**src/rtl/clk_div_sched.sv**
```systemverilog
//-----------------------------------------------------------------------------
// clk_div_sched
//
// Runtime-programmable integer clock divider with a small scheduler that owns
// ratio changes and start/stop sequencing. A new ratio is accepted over a
// valid/ready handshake and applied only at an output-period boundary. The
// divided clock never shows a runt pulse. Duty is 50% for even and odd ratios:
// a posedge register p is ORed with a negedge copy q when the ratio is odd.
//
// Parameters:
//   DIV_W        width of the divide-ratio field
//   DEFAULT_DIV  ratio loaded at reset (2 .. 2**DIV_W-1)
//
// Ports:
//   i_clk         source clock
//   i_rst_n       asynchronous active-low reset
//   i_en          1 = run the divided clock, 0 = stop at the next boundary
//   i_cfg_valid   a new ratio is offered
//   i_cfg_div     offered ratio N
//   o_cfg_ready   scheduler can accept a ratio
//   o_cfg_err     one-cycle pulse: the offered ratio was illegal (< 2)
//   o_busy        a ratio change is pending
//   o_div_cur     ratio currently in effect
//   o_period_stb  one-cycle pulse aligned to each rising edge of o_clk_div
//                 (present only when CLK_DIV_STROBE_EN is defined)
//   o_clk_div     divided clock
//
// Build option: define CLK_DIV_STROBE_EN to add o_period_stb.
//-----------------------------------------------------------------------------
`timescale 1ns/1ps

module clk_div_sched #(
  parameter int DIV_W       = 8,
  parameter int DEFAULT_DIV = 3
) (
  input  logic             i_clk,
  input  logic             i_rst_n,
  input  logic             i_en,
  input  logic             i_cfg_valid,
  input  logic [DIV_W-1:0] i_cfg_div,
  output logic             o_cfg_ready,
  output logic             o_cfg_err,
  output logic             o_busy,
  output logic [DIV_W-1:0] o_div_cur,
`ifdef CLK_DIV_STROBE_EN
  output logic             o_period_stb,
`endif
  output logic             o_clk_div
);

  typedef enum logic [1:0] {
    ST_IDLE,
    ST_RUN,
    ST_SWITCH
  } state_e;

  state_e           state_q;
  logic [DIV_W-1:0] cnt_q;
  logic [DIV_W-1:0] div_cur_q;
  logic [DIV_W-1:0] pend_div_q;
  logic             pend_q;
  logic             err_q;
  logic             p_q;
  logic             q_q;

  logic [DIV_W-1:0] half_w;
  logic             cnt_last;
  logic             cfg_fire;
  logic             cfg_illegal;

  // floor(N/2) is the high time of p for both even and odd N; the odd half
  // cycle comes from the negedge register.
  assign half_w      = div_cur_q >> 1;
  assign cnt_last    = (cnt_q == div_cur_q - DIV_W'(1));
  assign o_cfg_ready = ~pend_q & (state_q != ST_SWITCH);
  assign cfg_fire    = i_cfg_valid & o_cfg_ready;
  assign cfg_illegal = (i_cfg_div < DIV_W'(2));

  // NOTE: state registers use non-blocking assignments so every register in
  // this block sees the pre-edge values of the others, regardless of order.
  always_ff @(posedge i_clk or negedge i_rst_n) begin
    if (!i_rst_n) begin
      state_q    <= ST_IDLE;
      cnt_q      <= '0;
      div_cur_q  <= DIV_W'(DEFAULT_DIV);
      pend_div_q <= '0;
      pend_q     <= 1'b0;
      err_q      <= 1'b0;
      p_q        <= 1'b0;
    end else begin
      err_q <= 1'b0;
      // p lags cnt by one cycle, so the last low slot of a period lands in
      // the cycle after the boundary and a stop or switch never cuts it short.
      p_q   <= (state_q == ST_RUN) && (cnt_q < half_w);

      if (cfg_fire) begin
        if (cfg_illegal) begin
          err_q <= 1'b1;
        end else if (state_q == ST_IDLE) begin
          // Nothing is running, so the ratio can take effect immediately.
          div_cur_q <= i_cfg_div;
        end else begin
          pend_q     <= 1'b1;
          pend_div_q <= i_cfg_div;
        end
      end

      case (state_q)
        ST_IDLE: begin
          cnt_q <= '0;
          // A request accepted on the very edge that stopped the clock is
          // still applied through SWITCH.
          if (pend_q) begin
            state_q <= ST_SWITCH;
          end else if (i_en) begin
            state_q <= ST_RUN;
          end
        end
        ST_RUN: begin
          if (cnt_last) begin
            cnt_q <= '0;
            if (pend_q) begin
              state_q <= ST_SWITCH;
            end else if (!i_en) begin
              state_q <= ST_IDLE;
            end
          end else begin
            cnt_q <= cnt_q + DIV_W'(1);
          end
        end
        ST_SWITCH: begin
          div_cur_q <= pend_div_q;
          pend_q    <= 1'b0;
          cnt_q     <= '0;
          state_q   <= i_en ? ST_RUN : ST_IDLE;
        end
        default: begin
          state_q <= ST_IDLE;
          cnt_q   <= '0;
        end
      endcase
    end
  end

  // NOTE: the falling-edge register needs the same asynchronous reset as the
  // rest, otherwise a reset during the high phase could leave o_clk_div high.
  always_ff @(negedge i_clk or negedge i_rst_n) begin
    if (!i_rst_n) begin
      q_q <= 1'b0;
    end else begin
      q_q <= p_q;
    end
  end

  // q only extends p by half a cycle; p and q never change on the same edge,
  // so the OR is glitch free.
  assign o_clk_div = p_q | (div_cur_q[0] & q_q);
  assign o_cfg_err = err_q;
  assign o_busy    = pend_q;
  assign o_div_cur = div_cur_q;

`ifdef CLK_DIV_STROBE_EN
  logic stb_q;

  // Same one-cycle lag as p, so the strobe coincides with the rising edge.
  always_ff @(posedge i_clk or negedge i_rst_n) begin
    if (!i_rst_n) begin
      stb_q <= 1'b0;
    end else begin
      stb_q <= (state_q == ST_RUN) && (cnt_q == '0);
    end
  end

  assign o_period_stb = stb_q;
`endif

endmodule

```
**config.mk**
```make
export PLATFORM = asap7
export DESIGN_NAME = clk_div_sched
export DESIGN_NICKNAME = d
export VERILOG_FILES = /design/src/rtl/clk_div_sched.sv
export SDC_FILE = /design/constraint.sdc
export NUM_CORES = 1
export LEC_CHECK = 0
export BUFFER_PORTS_ARGS = -buffer_cell BUFx2_ASAP7_75t_R
export CAP_MARGIN = 20
export CORE_MARGIN = 2
export CORE_UTILIZATION = 25
export CORNER = WC
export DETAILED_ROUTE_END_ITERATION = 6
export HOLD_SLACK_MARGIN = 5.0
export PLACE_DENSITY = 0.43
export SLEW_MARGIN = 20
export SYNTH_ARGS = -nofsm -noshare
export SYNTH_HDL_FRONTEND = slang
export SYNTH_SLANG_ARGS = --single-unit
```
**constraint.sdc**
```tcl
# times in ps, capacitances in fF
create_clock -name i_clk -period 1380 [get_ports i_clk]
set_clock_uncertainty 5 [all_clocks]
set_input_delay 0 -clock i_clk [delete_from_list [all_inputs] [get_ports i_clk]]
set_output_delay 0 -clock i_clk [all_outputs]
set_load 5 [all_outputs]
```
==> summary.log, run 1 <==
INFO  cells_and_area drive_gt1_share=42.1%
INFO  global_route   use_m2=8.70%
INFO  global_route   grt_total_usage=3.40%
INFO  cells_and_area number_of_fillers_in_the_final_layout=512
INFO  detailed_routing detail_route.drc_violations=0
INFO  sta            final-hold-violation-count=0
INFO  detailed_routing dr.pass1.iters=3
INFO  power          power_frac_clock=13.5%
INFO  power          power_density=3350nW/um2
INFO  place          pre_cts_setup_slack=526ps
INFO  sta            fin_tns_setup=0ps
INFO  clock_network  clock_tree_from_tritoncts=done
INFO  critical_path  path_class=reg -> out
INFO  cells_and_area final_net_count=272
INFO  power          switchingPower=46.4uW
INFO  synth          ys_top_cells_by_area=DFFASRHQNx1_ASAP7_75t_R 43%, OA211x2_ASAP7_75t_R 6.7%, AOI21x1_ASAP7_75t_R 4.9%, AO21x1_ASAP7_75t_R 4.3%, NAND2x1_ASAP7_75t_R 4.3%
INFO  synth          synthDistinctLibCells=31
INFO  detailed_routing num_vias=1857
INFO  clock_network  cts-buffers-inserted=5
INFO  floorplanning  die_y=14.2um
INFO  clock_network  cts-root-buf=BUFx2_ASAP7_75t_R
INFO  place          routabilityCongestion=0.519
INFO  power          flop_pwr_share=35.9%
INFO  clock_network  post-cts-setup-buffer-count=0
INFO  synth          synth_area=26.2um2
INFO  synth          netlist.top_cell.by_area=DFFASRHQNx1_ASAP7_75t_R
INFO  clock_network  number_of_h_tree_levels=2
INFO  power          vdd_ir_drop_max=926uV
INFO  sta            final-max-slew-violation-count=0
INFO  power          pwr-share-comb=50.7%
INFO  clock_network  insertion_delay=86ps
INFO  synth          synth-main-ff-cell=DFFASRHQNx1_ASAP7_75t_R
INFO  global_route   pin_count_of_the_biggest_net_entering_global_routing=30
INFO  floorplanning  core_area=101um2
INFO  synth          synth.yosys.seq_area_share=43.4%
INFO  critical_path  worst-endpoint-arrival=949ps
INFO  synth          ys.warnings.count=1
INFO  power          leakagePower=0.307uW
INFO  floorplanning  floorplan.initialDensity=25.9%
INFO  clock_network  numClockSinks=30
INFO  sta            final-setup-viol-count=0
INFO  critical_path  crit_slowest_cell=DFFASRHQNx1_ASAP7_75t_R
INFO  detailed_routing wl=548um
INFO  detailed_routing drt.antenna.violating_nets=0
INFO  sta            timing.max_slew.rel_slack=30.5%
INFO  global_route   global_route.peak_usage_layer=M2
INFO  power          cell_internal_pwr=65.4uW
INFO  synth          synth.avg_cell_area=0.147um2
INFO  critical_path  cp-start-kind=flip-flop
INFO  synth          syn-instance-count=179
INFO  global_route   grt_use_m3=5.82%
INFO  sta            worst-slew-pin-transition=222ps
INFO  sta            grt_setup_unrepaired=false
INFO  cells_and_area area_growth_syn_to_layout=27.6%
INFO  cells_and_area seqCellArea=11.4um2
INFO  sta            layout_setup_ws=426ps
INFO  floorplanning  die_area=203um2
INFO  cells_and_area diodes=0
INFO  place          port_buffers=23
INFO  detailed_routing detail_route.wl_per_cell=1.64um
INFO  global_route   m4_usage=1.32%
INFO  floorplanning  placementRows=37
INFO  global_route   grt_overflow=0
INFO  synth          post-synth-top-area-fraction=43.4%
INFO  detailed_routing drt_first_iter_violations=21
INFO  hold_path      timing.hold.worst.class=in -> async
INFO  outcome        run_status=finished, final reports clean
INFO  critical_path  crit_path_max_fanout=1
INFO  synth          ys_top_cells_by_count=30 x DFFASRHQNx1_ASAP7_75t_R, 15 x OA211x2_ASAP7_75t_R, 13 x AO21x1_ASAP7_75t_R, 13 x NAND2x1_ASAP7_75t_R, 12 x INVx1_ASAP7_75t_R
INFO  clock_network  cts.path.max_buffers=2
INFO  clock_network  clk_transition_reported_paths=45ps
INFO  critical_path  worst_ep_required_time=1375ps
INFO  global_route   first_global_vias=1719
INFO  run            maxCapViolCount=0
INFO  detailed_routing drt-vias-per-instance=5.54
INFO  synth          synth.most_common_cell=DFFASRHQNx1_ASAP7_75t_R
INFO  power          switching_share=41.4%
INFO  critical_path  max_stage_delay=91ps
INFO  floorplanning  die-width=14.2um
INFO  cells_and_area multi_input_comb_area=13.0um2
INFO  place          place.detailed.hpwl=399um
INFO  critical_path  critical_path.endpoint_type=output port
INFO  synth          async_reset_ff_share=100%
INFO  synth          number_of_register_bits_inferred_by_synthesis=30
INFO  floorplanning  ios=24
INFO  global_route   global_route_wire_length_before_repair=877um
INFO  critical_path  path_cells=OAI21x1 -> BUFx2
[final cells by class]
type | count | share of cell area [%]
multi-input cells | 122 | 38.9
flip-flops and latches | 30 | 34.0
repair buffers | 56 | 12.2
inverters | 14 | 2.00
clock inverters | 1 | 0.131
clock buffers | 8 | 2.44
well taps | 74 | 6.45
tie cells | 30 | 3.92
[per-stage QoR]
stage / area (um2) / util (%) / hold WS, ps / power, uW / std cells
2_1_floorplan: 27.5 / - / -47.8 / 87.7 / 208
3_3_place_gp: 30.3 / 29.9 / 27.0 / 93.9 / 295
3_5_place_dp: 30.3 / 29.9 / 27.3 / 94.0 / 295
4_1_cts: 33.5 / 33.0 / 5.76 / 113 / 335
5_1_grt: 33.5 / 33.0 / 5.07 / 118 / 335
6_report: 33.5 / 33.0 / 5.48 / 112 / 335
[registers in the layout, summed over array words and instances, names as in the netlist]
name / count
cnt_q: 8
o_div_cur: 8
pend_div_q: 8
state_q: 2
o_busy: 1
o_cfg_err: 1
p_q: 1
q_q: 1
[kinds of logic (layout without fill, tap and decap cells)]
family	after synthesis	in the layout	share of synthesized area (%)
other	1	30	0.167
AOI/OAI and AO/OA	57	57	24.1
DFF	30	30	43.4
buffers and inverters	26	79	6.89
xor gates and xnor gates	10	10	6.34
and+or+nand+nor	55	55	19.2
[power groups by stage]
stage	Clock [uW]	Sequential (uW)	Combinational, uW
after CTS	15.5	40.4	57.5
after floorplan	0.249	36.1	51.4
after detailed placement	0.249	40.9	52.8
final	15.1	40.2	56.8
after global routing	16.3	41.1	60.3
after global placement	0.249	41.0	52.7
[path summary, 6_finish.rpt]
kind | slack, ps | from | cells after the start | endpoint
max | 426 | q_q | 2 | o_clk_div
min | 5 | i_rst_n | 3 | pend_div_q[2]
max reg2reg | 544 | p_q | 1 | q_q
min reg2reg | 96 | o_div_cur[6] | 1 | o_div_cur[6]
max in group asynchronous | 746 | i_rst_n | 2 | q_q
min in group i_clk | 9 | i_cfg_div[7] | 5 | o_div_cur[7]
[placed cells by master, fill, tap and decap left out, types with 2 or more instances in the layout]
cell | Yosys | layout
BUFx2_ASAP7_75t_R | 7 | 62
DFFASRHQNx1_ASAP7_75t_R | 30 | 30
TIEHIx1_ASAP7_75t_R | 1 | 30
OA211x2_ASAP7_75t_R | 15 | 15
AO21x1_ASAP7_75t_R | 13 | 13
NAND2x1_ASAP7_75t_R | 13 | 13
INVx1_ASAP7_75t_R | 12 | 12
AND2x2_ASAP7_75t_R | 11 | 11
AOI21x1_ASAP7_75t_R | 11 | 11
NOR2x1_ASAP7_75t_R | 10 | 10
OR3x1_ASAP7_75t_R | 7 | 7
OAI21x1_ASAP7_75t_R | 6 | 6
OA21x2_ASAP7_75t_R | 6 | 6
AND3x1_ASAP7_75t_R | 6 | 6
XOR2x2_ASAP7_75t_R | 4 | 4
XNOR2x1_ASAP7_75t_R | 4 | 4
OR4x1_ASAP7_75t_R | 3 | 3
INVx2_ASAP7_75t_R | 2 | 2
XNOR2x2_ASAP7_75t_R | 2 | 2
OA22x2_ASAP7_75t_R | 2 | 2
[critical path: cells and delay by family (launching register included)]
kind,cells,cell delay [ps]
AO/OA/AOI/OAI,1,24
buffers and inverters,1,48
flip-flops,1,91
[timing repair]
action,in CTS,in global routing
hold buffers,32,0
hold endpoints to repair,45,0
gates resized for setup,0,0
[routing by layer]
metal  up-vias  wire (um)
M2        1031        267
M4          12         38
M3          74        232
M6           0          0
M5           0         10
M7           -          0
M1         740          -
Note: power is estimated with default switching activity, not from simulation.
==> run 2, diff against run 1 <==
- clock period: 1380 -> 890 ps (I/O delays scaled with it)
==> summary.log, run 2 (synthesized netlist as in run 1, its figures left out) <==
INFO  sta            final-hold-violation-count=0
INFO  critical_path  path_class=reg -> out
INFO  critical_path  worst-endpoint-arrival=702ps
INFO  global_route   grt_total_usage=3.43%
INFO  cells_and_area multi_input_comb_area=13.0um2
INFO  sta            fin_worst_hold_slack=5.16ps
INFO  clock_network  cts-resized-gates=0
INFO  sta            final-setup-viol-count=0
INFO  detailed_routing num_vias=1889
INFO  critical_path  crit_slowest_cell=DFFASRHQNx1_ASAP7_75t_R
INFO  detailed_routing m2_length=269um
INFO  power          leakagePower=0.306uW
INFO  floorplanning  die_y=14.2um
INFO  place          port_buffers=23
INFO  critical_path  critical_path.endpoint_type=output port
INFO  power          power_density=5200nW/um2
INFO  place          pre_cts_setup_slack=283ps
INFO  floorplanning  floorplan.initialDensity=25.9%
INFO  critical_path  path_cells=OAI21x1 -> BUFx2
INFO  power          switchingPower=72.1uW
INFO  cells_and_area final_net_count=271
INFO  clock_network  cts-root-buf=BUFx2_ASAP7_75t_R
INFO  sta            timing.max_slew.rel_slack=29.3%
INFO  clock_network  number_of_h_tree_levels=2
INFO  hold_path      timing.hold.worst.class=in -> async
INFO  floorplanning  die-width=14.2um
INFO  power          switching_share=41.5%
INFO  run            maxCapViolCount=0
INFO  cells_and_area drive_gt1_share=41.9%
INFO  cells_and_area diodes=0
INFO  global_route   first_global_vias=1729
INFO  detailed_routing route.m3.wl=235um
INFO  place          place.detailed.hpwl=404um
INFO  clock_network  clk_transition_reported_paths=48ps
INFO  detailed_routing detail_route.drc_violations=0
INFO  outcome        run_status=finished, final reports clean
INFO  global_route   grt_overflow=0
INFO  global_route   global_route_wire_length_before_repair=892um
INFO  floorplanning  die_area=203um2
INFO  clock_network  cts-buffers-inserted=5
INFO  detailed_routing routed-wl-m4=37um
INFO  detailed_routing detail_route.wl_per_cell=1.65um
INFO  detailed_routing drt_first_iter_violations=73
INFO  clock_network  insertion_delay=86ps
INFO  power          power=174uW
INFO  place          routabilityCongestion=0.516
INFO  power          pwr-share-comb=50.7%
INFO  critical_path  regToRegStartpoint=p_q
INFO  power          flop_pwr_share=35.8%
INFO  floorplanning  placementRows=37
INFO  detailed_routing wl=552um
INFO  cells_and_area area_growth_syn_to_layout=27.3%
INFO  cells_and_area final_design_area_no_fill=33.4um2
INFO  global_route   pin_count_of_the_biggest_net_entering_global_routing=30
INFO  sta            layout_setup_ws=183ps
INFO  cells_and_area layout_common_cells=61 x BUFx2_ASAP7_75t_R, 30 x DFFASRHQNx1_ASAP7_75t_R, 30 x TIEHIx1_ASAP7_75t_R
INFO  sta            fin_tns_setup=0ps
INFO  floorplanning  ios=24
INFO  cells_and_area layout.cells.most_common=BUFx2_ASAP7_75t_R
INFO  critical_path  cp-start-kind=flip-flop
INFO  place          placed_area=30.3um2
INFO  critical_path  worst_ep_required_time=885ps
INFO  critical_path  crit_path_max_fanout=1
INFO  sta            grt_setup_unrepaired=false
INFO  critical_path  max_stage_delay=90ps
INFO  cells_and_area seqCellArea=11.4um2
INFO  power          power_frac_clock=13.5%
INFO  power          vdd_ir_drop_max=1290uV
INFO  clock_network  numClockSinks=30
INFO  detailed_routing dr.pass1.iters=2
INFO  clock_network  clock_tree_from_tritoncts=done
INFO  detailed_routing drt-vias-per-instance=5.66
INFO  critical_path  cp-startpoint=q_q
INFO  sta            final-max-slew-violation-count=0
INFO  power          cell_internal_pwr=101uW
INFO  floorplanning  core_area=101um2
INFO  sta            worst-slew-pin-transition=226ps
INFO  clock_network  cts.path.max_buffers=2
INFO  detailed_routing drt.antenna.violating_nets=0
INFO  cells_and_area number_of_fillers_in_the_final_layout=519
==> run 2: cell count changes in the layout (fill, tap and decap cells not counted) <==
cell,change
BUFx2_ASAP7_75t_R,-1
==> run 2: area by class of cell <==
class / instances / share of cell area (%)
Tap cell: 74 / 6.46
Clock inverter: 1 / 0.131
Sequential cell: 30 / 34.1
Tie cell: 30 / 3.93
Timing Repair Buffer: 55 / 12.0
Multi-Input combinational cell: 122 / 39.0
Clock buffer: 8 / 2.45
Inverter: 14 / 2.01
==> run 2: layer usage <==
layer / up-vias / GRT usage (%) / part of all wire (%)
M4: 11 / 1.48 / 6.7
M3: 61 / 5.99 / 43
M7: - / 0 / 0
M1: 738 / - / -
M2: 1079 / 8.56 / 49
M5: 0 / 0.809 / 1.6
M6: 0 / 0 / 0
==> run 2: final timing paths <==
check / depth (start not counted) / slack, ps / to
min: 3 / 5 / pend_div_q[1]
max in group asynchronous: 2 / 502 / q_q
min in group i_clk: 5 / 7 / o_div_cur[1]
max: 2 / 183 / o_clk_div
min reg2reg: 1 / 97 / o_div_cur[6]
max reg2reg: 1 / 298 / q_q
==> run 2: worst max-delay path: cells and delay by family, from the launching register on <==
family	cells	cell delay, ps
AOI/OAI and AO/OA	1	23
DFF	1	90
buffers and inverters	1	48
==> run 2: power by group through the flow <==
stage / sequential (uW) / clock, uW / combinational, uW
4_1_cts: 62.4 / 24.2 / 89.1
6_report: 62.1 / 23.5 / 88.1
5_1_grt: 63.7 / 25.5 / 93.2
2_1_floorplan: 56.0 / 0.385 / 79.5
3_3_place_gp: 63.3 / 0.385 / 81.8
3_5_place_dp: 63.3 / 0.385 / 82.0
==> run 2: repair_timing <==
item	CTS	global route
hold buffers	31	0
setup buffers	0	0
hold endpoints to repair	45	0
==> run 2: metrics by stage <==
stage,instances,util [%]
floorplan,208,-
global route,334,32.9
detailed placement,295,29.9
global placement,295,29.9
finish,334,32.9
CTS,334,32.9
==> run 3, diff against run 2 <==
- ABC_AREA: not set -> 1
- clock period: 890 -> 690 ps (I/O delays scaled with it)
==> summary.log, run 3 <==
INFO  outcome        run_status=finished, final reports clean
INFO  cells_and_area multi_input_comb_area=15.0um2
INFO  synth          synth.most_common_cell=NOR2x1_ASAP7_75t_R
INFO  critical_path  path_cells=OAI21x1 -> BUFx2
INFO  critical_path  r2r.worst_path.cells=9
INFO  floorplanning  core_area=113um2
INFO  sta            grt_setup_unrepaired=false
INFO  cells_and_area seqCellArea=11.4um2
INFO  floorplanning  floorplan.initialDensity=25.7%
INFO  clock_network  clock_tree_from_tritoncts=done
INFO  floorplanning  die_y=14.7um
INFO  place          place.detailed.hpwl=429um
INFO  sta            final-setup-viol-count=0
INFO  synth          number_of_register_bits_inferred_by_synthesis=30
INFO  power          pwr-share-comb=55.3%
INFO  critical_path  worst_ep_required_time=685ps
INFO  power          leakagePower=0.330uW
INFO  critical_path  regToRegStartpoint=state_q[0]
INFO  synth          async_reset_ff_share=100%
INFO  cells_and_area number_of_fillers_in_the_final_layout=567
INFO  critical_path  cp-start-kind=flip-flop
INFO  power          vdd_ir_drop_max=2230uV
INFO  synth          synth_simple_gate_area_share=27.6%
INFO  critical_path  worst-endpoint-arrival=611ps
INFO  place          routabilityCongestion=0.526
INFO  synth          ys_top_cells_by_area=DFFASRHQNx1_ASAP7_75t_R 39%, NOR2x1_ASAP7_75t_R 14%, AO21x1_ASAP7_75t_R 8.5%, XOR2x2_ASAP7_75t_R 5.0%, INVx1_ASAP7_75t_R 3.9%
INFO  power          power_density=7030nW/um2
INFO  synth          synthDistinctLibCells=32
INFO  critical_path  max_stage_delay=89ps
INFO  synth          netlist.top_cell.by_area=DFFASRHQNx1_ASAP7_75t_R
INFO  sta            fin_tns_setup=0ps
INFO  synth          synth.yosys.seq_area_share=39.4%
INFO  synth          ys.warnings.count=1
INFO  clock_network  post-cts-setup-buffer-count=0
INFO  power          switching_share=44.5%
INFO  cells_and_area final_net_count=306
INFO  synth          yosys.area_share.xor_xnor=5.55%
INFO  detailed_routing drt_first_iter_violations=44
INFO  critical_path  critical_path.reg2reg.endpoint=o_div_cur[5]
INFO  critical_path  path_class=reg -> out
INFO  synth          post-synth-top-area-fraction=39.4%
INFO  floorplanning  placementRows=39
INFO  critical_path  crit_slowest_cell=DFFASRHQNx1_ASAP7_75t_R
INFO  detailed_routing num_vias=1968
INFO  hold_path      timing.hold.worst.class=in -> async
INFO  sta            worst-slew-pin-transition=210ps
INFO  critical_path  crit_path_max_fanout=1
INFO  global_route   pin_count_of_the_biggest_net_entering_global_routing=30
INFO  cells_and_area area_growth_syn_to_layout=24.9%
INFO  power          flop_pwr_share=31.0%
INFO  power          power_frac_clock=13.6%
INFO  detailed_routing wl=559um
INFO  clock_network  cts.path.max_buffers=2
INFO  global_route   grt_overflow=0
INFO  detailed_routing route.m3.wl=257um
INFO  floorplanning  die_area=218um2
INFO  global_route   grt_total_usage=3.34%
INFO  clock_network  numClockSinks=30
INFO  cells_and_area layout.cells.most_common=BUFx2_ASAP7_75t_R
INFO  cells_and_area final_util=32.0%
INFO  power          power=254uW
INFO  synth          adder_cell_share_of_the_synthesized_area=0%
INFO  synth          synth_comb_area_leader=simple AND/OR/NAND/NOR gates
INFO  detailed_routing routed-wl-m4=31um
INFO  global_route   first_global_vias=1858
INFO  cells_and_area layout_common_cells=51 x BUFx2_ASAP7_75t_R, 47 x NOR2x1_ASAP7_75t_R, 30 x DFFASRHQNx1_ASAP7_75t_R, 30 x TIEHIx1_ASAP7_75t_R, 28 x AO21x1_ASAP7_75t_R
INFO  clock_network  insertion_delay=99ps
INFO  power          switchingPower=113uW
INFO  detailed_routing dr.pass1.iters=2
INFO  sta            timing.max_slew.rel_slack=34.4%
INFO  detailed_routing detail_route.drc_violations=0
INFO  synth          ys_top_cells_by_count=47 x NOR2x1_ASAP7_75t_R, 30 x DFFASRHQNx1_ASAP7_75t_R, 28 x AO21x1_ASAP7_75t_R
INFO  synth          syn-instance-count=215
INFO  synth          synth_area=28.9um2
INFO  synth          synth_compound_area_share=18.9%
INFO  run            maxCapViolCount=0
INFO  sta            final-hold-violation-count=0
INFO  cells_and_area diodes=0
INFO  place          port_buffers=23
INFO  detailed_routing drt-vias-per-instance=5.29
INFO  cells_and_area drive_gt1_share=31.6%
INFO  critical_path  critical_path.endpoint_type=output port
INFO  detailed_routing detail_route.wl_per_cell=1.50um
INFO  global_route   global_route_wire_length_before_repair=914um
INFO  synth          synth-main-ff-cell=DFFASRHQNx1_ASAP7_75t_R
INFO  detailed_routing drt.antenna.violating_nets=0
INFO  clock_network  cts-root-buf=BUFx4_ASAP7_75t_R
INFO  clock_network  clk_transition_reported_paths=30ps
INFO  sta            final-max-slew-violation-count=0
INFO  critical_path  timing.reg2reg.setup_slack=189ps
INFO  synth          synth.avg_cell_area=0.134um2
INFO  power          cell_internal_pwr=140uW
INFO  clock_network  number_of_h_tree_levels=2
INFO  floorplanning  die-width=14.7um
INFO  clock_network  cts-buffers-inserted=5
INFO  detailed_routing m2_length=257um
INFO  floorplanning  ios=24
[run 3: cell count changes after synthesis, sizes merged, moves of 4 or more]
cell and change:
XOR2 +5, NAND3 +4, AOI21 -5, OR3 -6
AO21 +16, AND3 -4, XNOR2 -5, OA211 -14
NOR2 +40, INV +16
[run 3: stage by stage]
stage               instance area [um2]  cells  setup WS (ps)  hold slack, ps
global placement                   33.2    338            183            34.9
detailed placement                 33.2    338            181            34.9
finish                             36.1    372           73.5            5.02
floorplan                          30.2    244            193           -47.8
global route                       36.1    372           60.3            10.5
CTS                                36.1    372           69.0            8.75
[run 3: cell type report]
type,instances,share of cell area (%)
Clock buffer,7,2.55
Clock inverter,1,0.121
Inverter,30,3.92
Multi-Input combinational cell,145,41.6
Sequential cell,30,31.5
Tap cell,78,6.31
Tie cell,30,3.64
Timing Repair Buffer,51,10.3
[run 3: cell families (layout without fill, tap and decap cells)]
group,count (synthesis),count (layout)
and+or+nand+nor,82,82
AOI/OAI and AO/OA,53,53
buffers and inverters,39,89
DFF,30,30
xor gates and xnor gates,10,10
other,1,30
[run 3: how the worst max path moves through the flow]
stage,startpoint,depth (start not counted),endpoint,slack [ps]
2_1_floorplan,p_q,1,q_q,193
3_3_place_gp,q_q,2,o_clk_div,183
3_5_place_dp,q_q,2,o_clk_div,181
4_1_cts,q_q,2,o_clk_div,69
5_1_grt,q_q,2,o_clk_div,60
6_report,q_q,2,o_clk_div,74
[run 3: per-layer routing]
metal / global-route usage, % / part of all wire, %
M7: 0 / 0
M6: 0 / 0
M5: 1.07 / 2.3
M4: 1.27 / 5.5
M3: 6.28 / 46
M2: 7.71 / 46
[run 3: worst max-delay path, delay by kind of cell, from the launching register on]
family                 cells  cell delay (ps)
DFF                        1               89
buffers and inverters      1               49
AOI/OAI and AO/OA          1               23
[run 3: repair_timing]
| item | CTS | global route |
|---|---|---|
| endpoints found under the hold margin | 43 | 0 |
| gates resized for setup | 0 | 0 |
| hold buffers | 27 | 0 |
[run 3: power groups by stage]
stage               sequential (uW)  combinational [uW]  clock, uW
floorplan                      72.0                 129      0.497
global placement               80.1                 135      0.497
detailed placement             79.9                 135      0.497
CTS                            79.1                 142       35.6
global route                   80.7                 149       37.2
finish                         78.7                 140       34.6
